--- src/rtl/prefetch_byte_queue.sv ---
// rtl/prefetch_byte_queue.sv - circular byte FIFO between instruction fetch and predecode
module prefetch_byte_queue #(
  parameter int DEPTH     = 32,
  parameter int IN_BYTES  = 4,
  parameter int OUT_BYTES = 8,
  localparam int PW  = $clog2(DEPTH),
  localparam int CW  = $clog2(DEPTH) + 1,
  localparam int PCW = $clog2(IN_BYTES) + 1,
  localparam int OLW = $clog2(OUT_BYTES) + 1
) (
  input  logic                   clk,
  input  logic                   rst,
  input  logic                   flush,
  input  logic                   push_valid,
  input  logic [PCW-1:0]         push_count,
  input  logic [8*IN_BYTES-1:0]  push_data,
  output logic                   push_ready,
  output logic [8*OUT_BYTES-1:0] win_data,
  output logic [OLW-1:0]         win_avail,
  input  logic [OLW-1:0]         pop_len,
  output logic [CW-1:0]          count,
  output logic                   proto_err
);

  logic [7:0]    mem [DEPTH];
  logic [PW-1:0] rd_ptr;
  logic [PW-1:0] wr_ptr;
  logic          push_legal;
  logic          push_err;
  logic          pop_err;
  logic          push_fire;
  logic          pop_fire;
  logic [CW-1:0] push_n;
  logic [CW-1:0] pop_n;

  // Readiness and window size come from registered occupancy only.
  always_comb begin
    push_ready = (CW'(DEPTH) - count) >= CW'(IN_BYTES);
    win_avail  = (count >= CW'(OUT_BYTES)) ? OLW'(OUT_BYTES) : OLW'(count);
    push_legal = (push_count != '0) && (push_count <= PCW'(IN_BYTES));
    push_err   = push_valid && !push_legal;
    pop_err    = pop_len > win_avail;
    push_fire  = push_valid && push_legal && push_ready && !flush;
    pop_fire   = (pop_len != '0) && !pop_err && !flush;
    push_n     = push_fire ? CW'(push_count) : '0;
    pop_n      = pop_fire ? CW'(pop_len) : '0;
  end

  always_comb begin
    win_data = '0;
    for (int i = 0; i < OUT_BYTES; i++) begin
      if (OLW'(i) < win_avail) win_data[8*i +: 8] = mem[rd_ptr + PW'(i)];
    end
  end

  always_ff @(posedge clk) begin
    for (int i = 0; i < IN_BYTES; i++) begin
      if (push_fire && (PCW'(i) < push_count)) mem[wr_ptr + PW'(i)] <= push_data[8*i +: 8];
    end
  end

  always_ff @(posedge clk or posedge rst) begin
    if (rst) begin
      rd_ptr    <= '0;
      wr_ptr    <= '0;
      count     <= '0;
      proto_err <= 1'b0;
    end else if (flush) begin
      rd_ptr    <= '0;
      wr_ptr    <= '0;
      count     <= '0;
      proto_err <= 1'b0;
    end else begin
      rd_ptr    <= rd_ptr + PW'(pop_n);
      wr_ptr    <= wr_ptr + PW'(push_n);
      count     <= count + push_n - pop_n;
      proto_err <= push_err || pop_err;
    end
  end

endmodule

--- config.mk ---
export PLATFORM = ihp-sg13g2
export DESIGN_NAME = prefetch_byte_queue
export DESIGN_NICKNAME = d
export VERILOG_FILES = /design/src/rtl/prefetch_byte_queue.sv
export SDC_FILE = /design/constraint.sdc
export NUM_CORES = 2
export LEC_CHECK = 0
export ABC_AREA = 1
export BUFFER_PORTS_ARGS = -buffer_cell sg13g2_buf_2
export CAP_MARGIN = 25
export CORE_MARGIN = 17
export CORE_UTILIZATION = 25
export DETAILED_ROUTE_END_ITERATION = 8
export HOLD_SLACK_MARGIN = 0.05
export PLACE_DENSITY = 0.47
export SKIP_CTS_REPAIR_TIMING = 1
export SYNTH_ARGS = -nofsm -noshare
export SYNTH_HDL_FRONTEND = slang
export SYNTH_SLANG_ARGS = --single-unit
export TNS_END_PERCENT = 5
--- constraint.sdc ---
create_clock -name clk -period 2.67 [get_ports clk]
set_input_delay 0.534 -clock clk [delete_from_list [all_inputs] [get_ports clk]]
set_output_delay 0.534 -clock clk [all_outputs]
set_load 0.01 [all_outputs]
After elaboration in Yosys (flattened, before gate mapping):

Memories as Yosys holds them, arrays and structs flattened.
Cells that the tools add are included.
W data, S select, Z words.

* memories: 1
* output and inout port bits: 76
* bits in writable memories: 256
* input bits: 43
* flip-flop bits (word level): 17
* word-level logic and storage cells: 76

* add/sub/neg operators: 15
* reductions and logical operators: 17
* multiplexer cells: 23
* order comparisons: 16

Memory list
* mem: words 32, width 8, rd ports 8, clocked after memory_dff 0, wr ports 4, line 25 `logic [7:0] mem [DEPTH];`

Operators with widths (count)
* $mux W8: 8
* $add A5 B2 Y5 const B: 4
* $add A5 B3 Y5 const B: 4
* $lt A3 B4 Y1 const A: 4
* $logic_and A1 B1 Y1: 11
* $add A5 B1 Y5 const B: 2
* $mux W5: 2
* $mux W1: 9
* $lt A1 B4 Y1 const A: 2
* $lt A2 B4 Y1 const A: 2
* $mux W4: 2
* $add A6 B3 Y6: 1
* $ge A6 B3 Y1 const B: 1
* $ge A6 B4 Y1 const B: 1
* $lt A1 B3 Y1 const A: 2
* $lt A2 B3 Y1 const A: 2
* $mux W6: 1
* $sub A6 B4 Y6: 1
* $sub A6 B6 Y6 const A: 1
* $add A5 B3 Y5: 1
* $add A5 B4 Y5: 1
* $gt A4 B4 Y1: 1
* $reduce_bool A4 Y1: 1
* $le A3 B3 Y1 const B: 1
* 4 further kinds: 6

Depth between registers and ports, before layout:

* word-level depth: 9
* mapped depth: 26
* depth with buffers taken out: 21

Worst setup path after synthesis:

No wires, ideal clock.

* path kind: input port to flip-flop
* from: input push_count[0]
* to: memory mem[22][6]
* arrival time: 2.120 ns
* data required time: 2.543 ns
* setup slack: 0.423 ns
* stages: 23
* cells stage by stage: buf_4 > nor2_1 > xnor2_1 > nor3_1 > nand2_2 > buf_8 > inv_4 > buf_16 > nand2_2 > inv_4 > nor2_2 > buf_8 > inv_16 > buf_8 > nand2_1 > buf_8 > nor2_1 > buf_8 > nor2_1 > buf_4 > buf_8 > a21oi_1 > a22oi_1

RTL lines
* start: declaration: line 15 `input logic [PCW-1:0] push_count,`
* end: declaration: line 25

Final worst setup path:

* from: register rd_ptr[0]
* to: output win_data[2]

* word-level cells in the longest chain between the ends: 2

Ends and longest elaborated chain
* start: declaration: line 26 `logic [PW-1:0] rd_ptr;`
* start signal: assignment: line 74 `rd_ptr <= rd_ptr + PW'(pop_n);`
* $mem_v2 Z32 W8
* $mux W8: line 52 `if (OLW'(i) < win_avail) win_data[8*i +: 8] = mem[rd_ptr + PW'(i)];`
* end: declaration: line 18 `output logic [8*OUT_BYTES-1:0] win_data,`

No other way between the ends.

==> results.txt <==
clk_skew -> 13.5 ps
RD Place Congestion -> 0.614
I/O Buffers -> 118
drt via density -> 6.70
worst slew pin tran -> 592 ps
final setup vio count -> 0
Tot GR Track Use -> 12.0%
Crit path arrival time -> 2070 ps
Synth Flop Type -> dfrbpq_1
Mapped Area -> 55700 um^2
worst min path class -> reg2reg
Req. time, crit path -> 2140 ps
antenna cells -> 0
Num CTS Buffers -> 44
final worst slack -> 66.1 ps
register area -> 13400 um^2
post-route insts no fill -> 6062
DRC Markers -> 0
Initial Utilization -> 25.2%
routed vias -> 40616
# fillers -> 15753
startpoint types -> register
WS Path Type -> reg2out
most instantiated cells after synthesis -> 1086 x nand2_1, 883 x a21oi_1, 788 x o21ai_1
DRT Wirelength -> 247 mm
CTS Buffer Depth -> 3
dpl cells -> 5963
post-DP HPWL -> 209 mm
top cells by area, synth -> dfrbpq_1 24%, a21oi_1 14%, nand2_1 14%, o21ai_1 13%, a22oi_1 6.2%
Iteration-0 DRC Markers -> 3839
FP Rows -> 124
P_leak -> 9960 nW
RSZ-0062 raised after global routing -> true
proportion of layout cells with a drive suffix above 1 -> 12.2%
worst-path fanout max -> 8
CTS Sinks -> 273
Die Y -> 506 um
DRT antenna net count -> 0
Clock Latency Late Sink -> 300 ps
top cell type's share of synthesized area -> 24.0%
post-synthesis average cell area -> 10.8 um^2
area of the multi-input gates -> 33400 um^2
post-synthesis register bit count -> 273
warnings from Yosys -> 1
die footprint -> 256000 um^2
nature of the critical path endpoint -> primary output
post-synth cell types -> 38
first-pass GRT wire length -> 329 mm
Seq/Total Area, Yosys -> 24.0%
Setup WS pre-CTS -> -19.4 ps
Mapped Cells -> 5148
power per cell area -> 297 nW/um^2
# nets final -> 6100
antenna violations before repair -> 0
P&R area growth vs syn -> 16.8%
cell with the most instances after synthesis -> nand2_1
H-tree depth -> 3
Max Transition Viols Final -> 0
io pins -> 119
FMAX -> 384 MHz
Routed wire per std cell -> 40.7 um
min Tclk post-route -> 2600 ps
Max rail drop VDD -> 14.8 mV
pins over their fanout limit -> 0
gr ovfl total -> 0
first-pass iteration count of the detailed router -> 5
hold slack final -> 303 ps
relative slew slack -> 76.4%
Final period util -> 97.5%
status -> complete, no violations
Root Driver -> buf_16
vias in the first global route -> 36985
largest net degree at the start of global routing -> 9
top cell type by total area after synthesis -> dfrbpq_1
final hold viol count -> 0
CTS tree -> built
tap cells -> 0
CTS clk-pin slew, worst paths -> 30 ps
maxcap violations -> 0
total power -> 0.0193 W
DIE WIDTH -> 506 um
Core Area -> 221000 um^2
==> cell usage in the layout, fill, tap and decap left out, types with 27 or more instances in the layout <==
cell,Yosys,final
a21oi_1,883,855
a21oi_2,4,32
a221oi_1,39,39
a22oi_1,318,318
buf_1,341,670
buf_16,2,58
buf_2,91,381
buf_4,69,60
buf_8,83,75
dfrbpq_1,273,272
inv_1,463,439
inv_2,19,43
nand2_1,1086,1081
nand2_2,23,28
nand3_1,164,164
nor2_1,319,313
nor2_2,21,27
o21ai_1,788,788
tiehi,1,256
==> registers in the layout, summed over array words and instances (netlist names) <==
register,flops
mem,256
proto_err,1
rd_ptr,5
wr_ptr,5
count,6
==> through the flow <==
| step | utilization (%) | setup TNS [ps] | area (um^2) |
|---|---|---|---|
| global route | 29.4 | -2850 | 65100 |
| CTS | 28.7 | -6560 | 63600 |
| detailed placement | 27.7 | -80.3 | 61300 |
| floorplan | - | 0 | 57600 |
| finish | 29.4 | 0 | 65100 |
| global placement | 27.7 | -36.0 | 61300 |
==> critical path, cell delays in order (launching register included) <==
cell and delay (ps):
dfrbpq_2 200, buf_16 90, buf_16 90, buf_8 80, buf_8 80, buf_2 100
o21ai_1 180, inv_2 150, nand2_1 60, o21ai_1 120, o21ai_1 120, a221oi_1 70
a221oi_1 260, buf_2 160
==> area by class of cell <==
cell class              count  area share, %
multi-input cells        3794           51.3
flip-flops and latches    273           20.5
repair buffers           1194           17.4
inverters                 494           4.39
clock buffers              50           3.48
tie cells                 256           2.85
clock inverters             1        0.00836
==> final timing paths <==
kind,endpoint,from,cells past startpoint,slack [ps]
setup / recovery,win_data[2],rd_ptr[0],13,70
hold / removal,mem[16][0],mem[16][0],2,300
setup reg to reg,mem[24][3],count[0],14,210
hold reg to reg,mem[16][0],mem[16][0],2,300
max in group asynchronous,count[1],rst,3,1530
min in group asynchronous,count[0],rst,2,850
==> per-layer routing <==
layer / GRT usage [%] / routed length (um)
Metal5: 0.196 / 1600
Metal4: 1.60 / 24200
Metal3: 21.5 / 122000
Metal2: 24.8 / 98700
==> cell families (layout without fill, tap and decap cells) <==
| family | count (synthesis) | in the layout | share of synthesized area (%) |
|---|---|---|---|
| flops | 273 | 273 | 24.0 |
| other cells | 1 | 256 | 0.0130 |
| buf+inv | 1080 | 1739 | 16.4 |
| mux | 1 | 1 | 0.0326 |
| xor+xnor | 20 | 20 | 0.521 |
| compound gates | 2053 | 2053 | 35.0 |
| simple gates | 1720 | 1720 | 24.0 |
==> where the power goes <==
group,internal (W),switching (W)
logic,0.00314,0.00595
clock network,0.00272,0.00148
registers,0.00578,0.000233
total,0.0116,0.00766
Note: power is estimated with default switching activity, not from simulation.
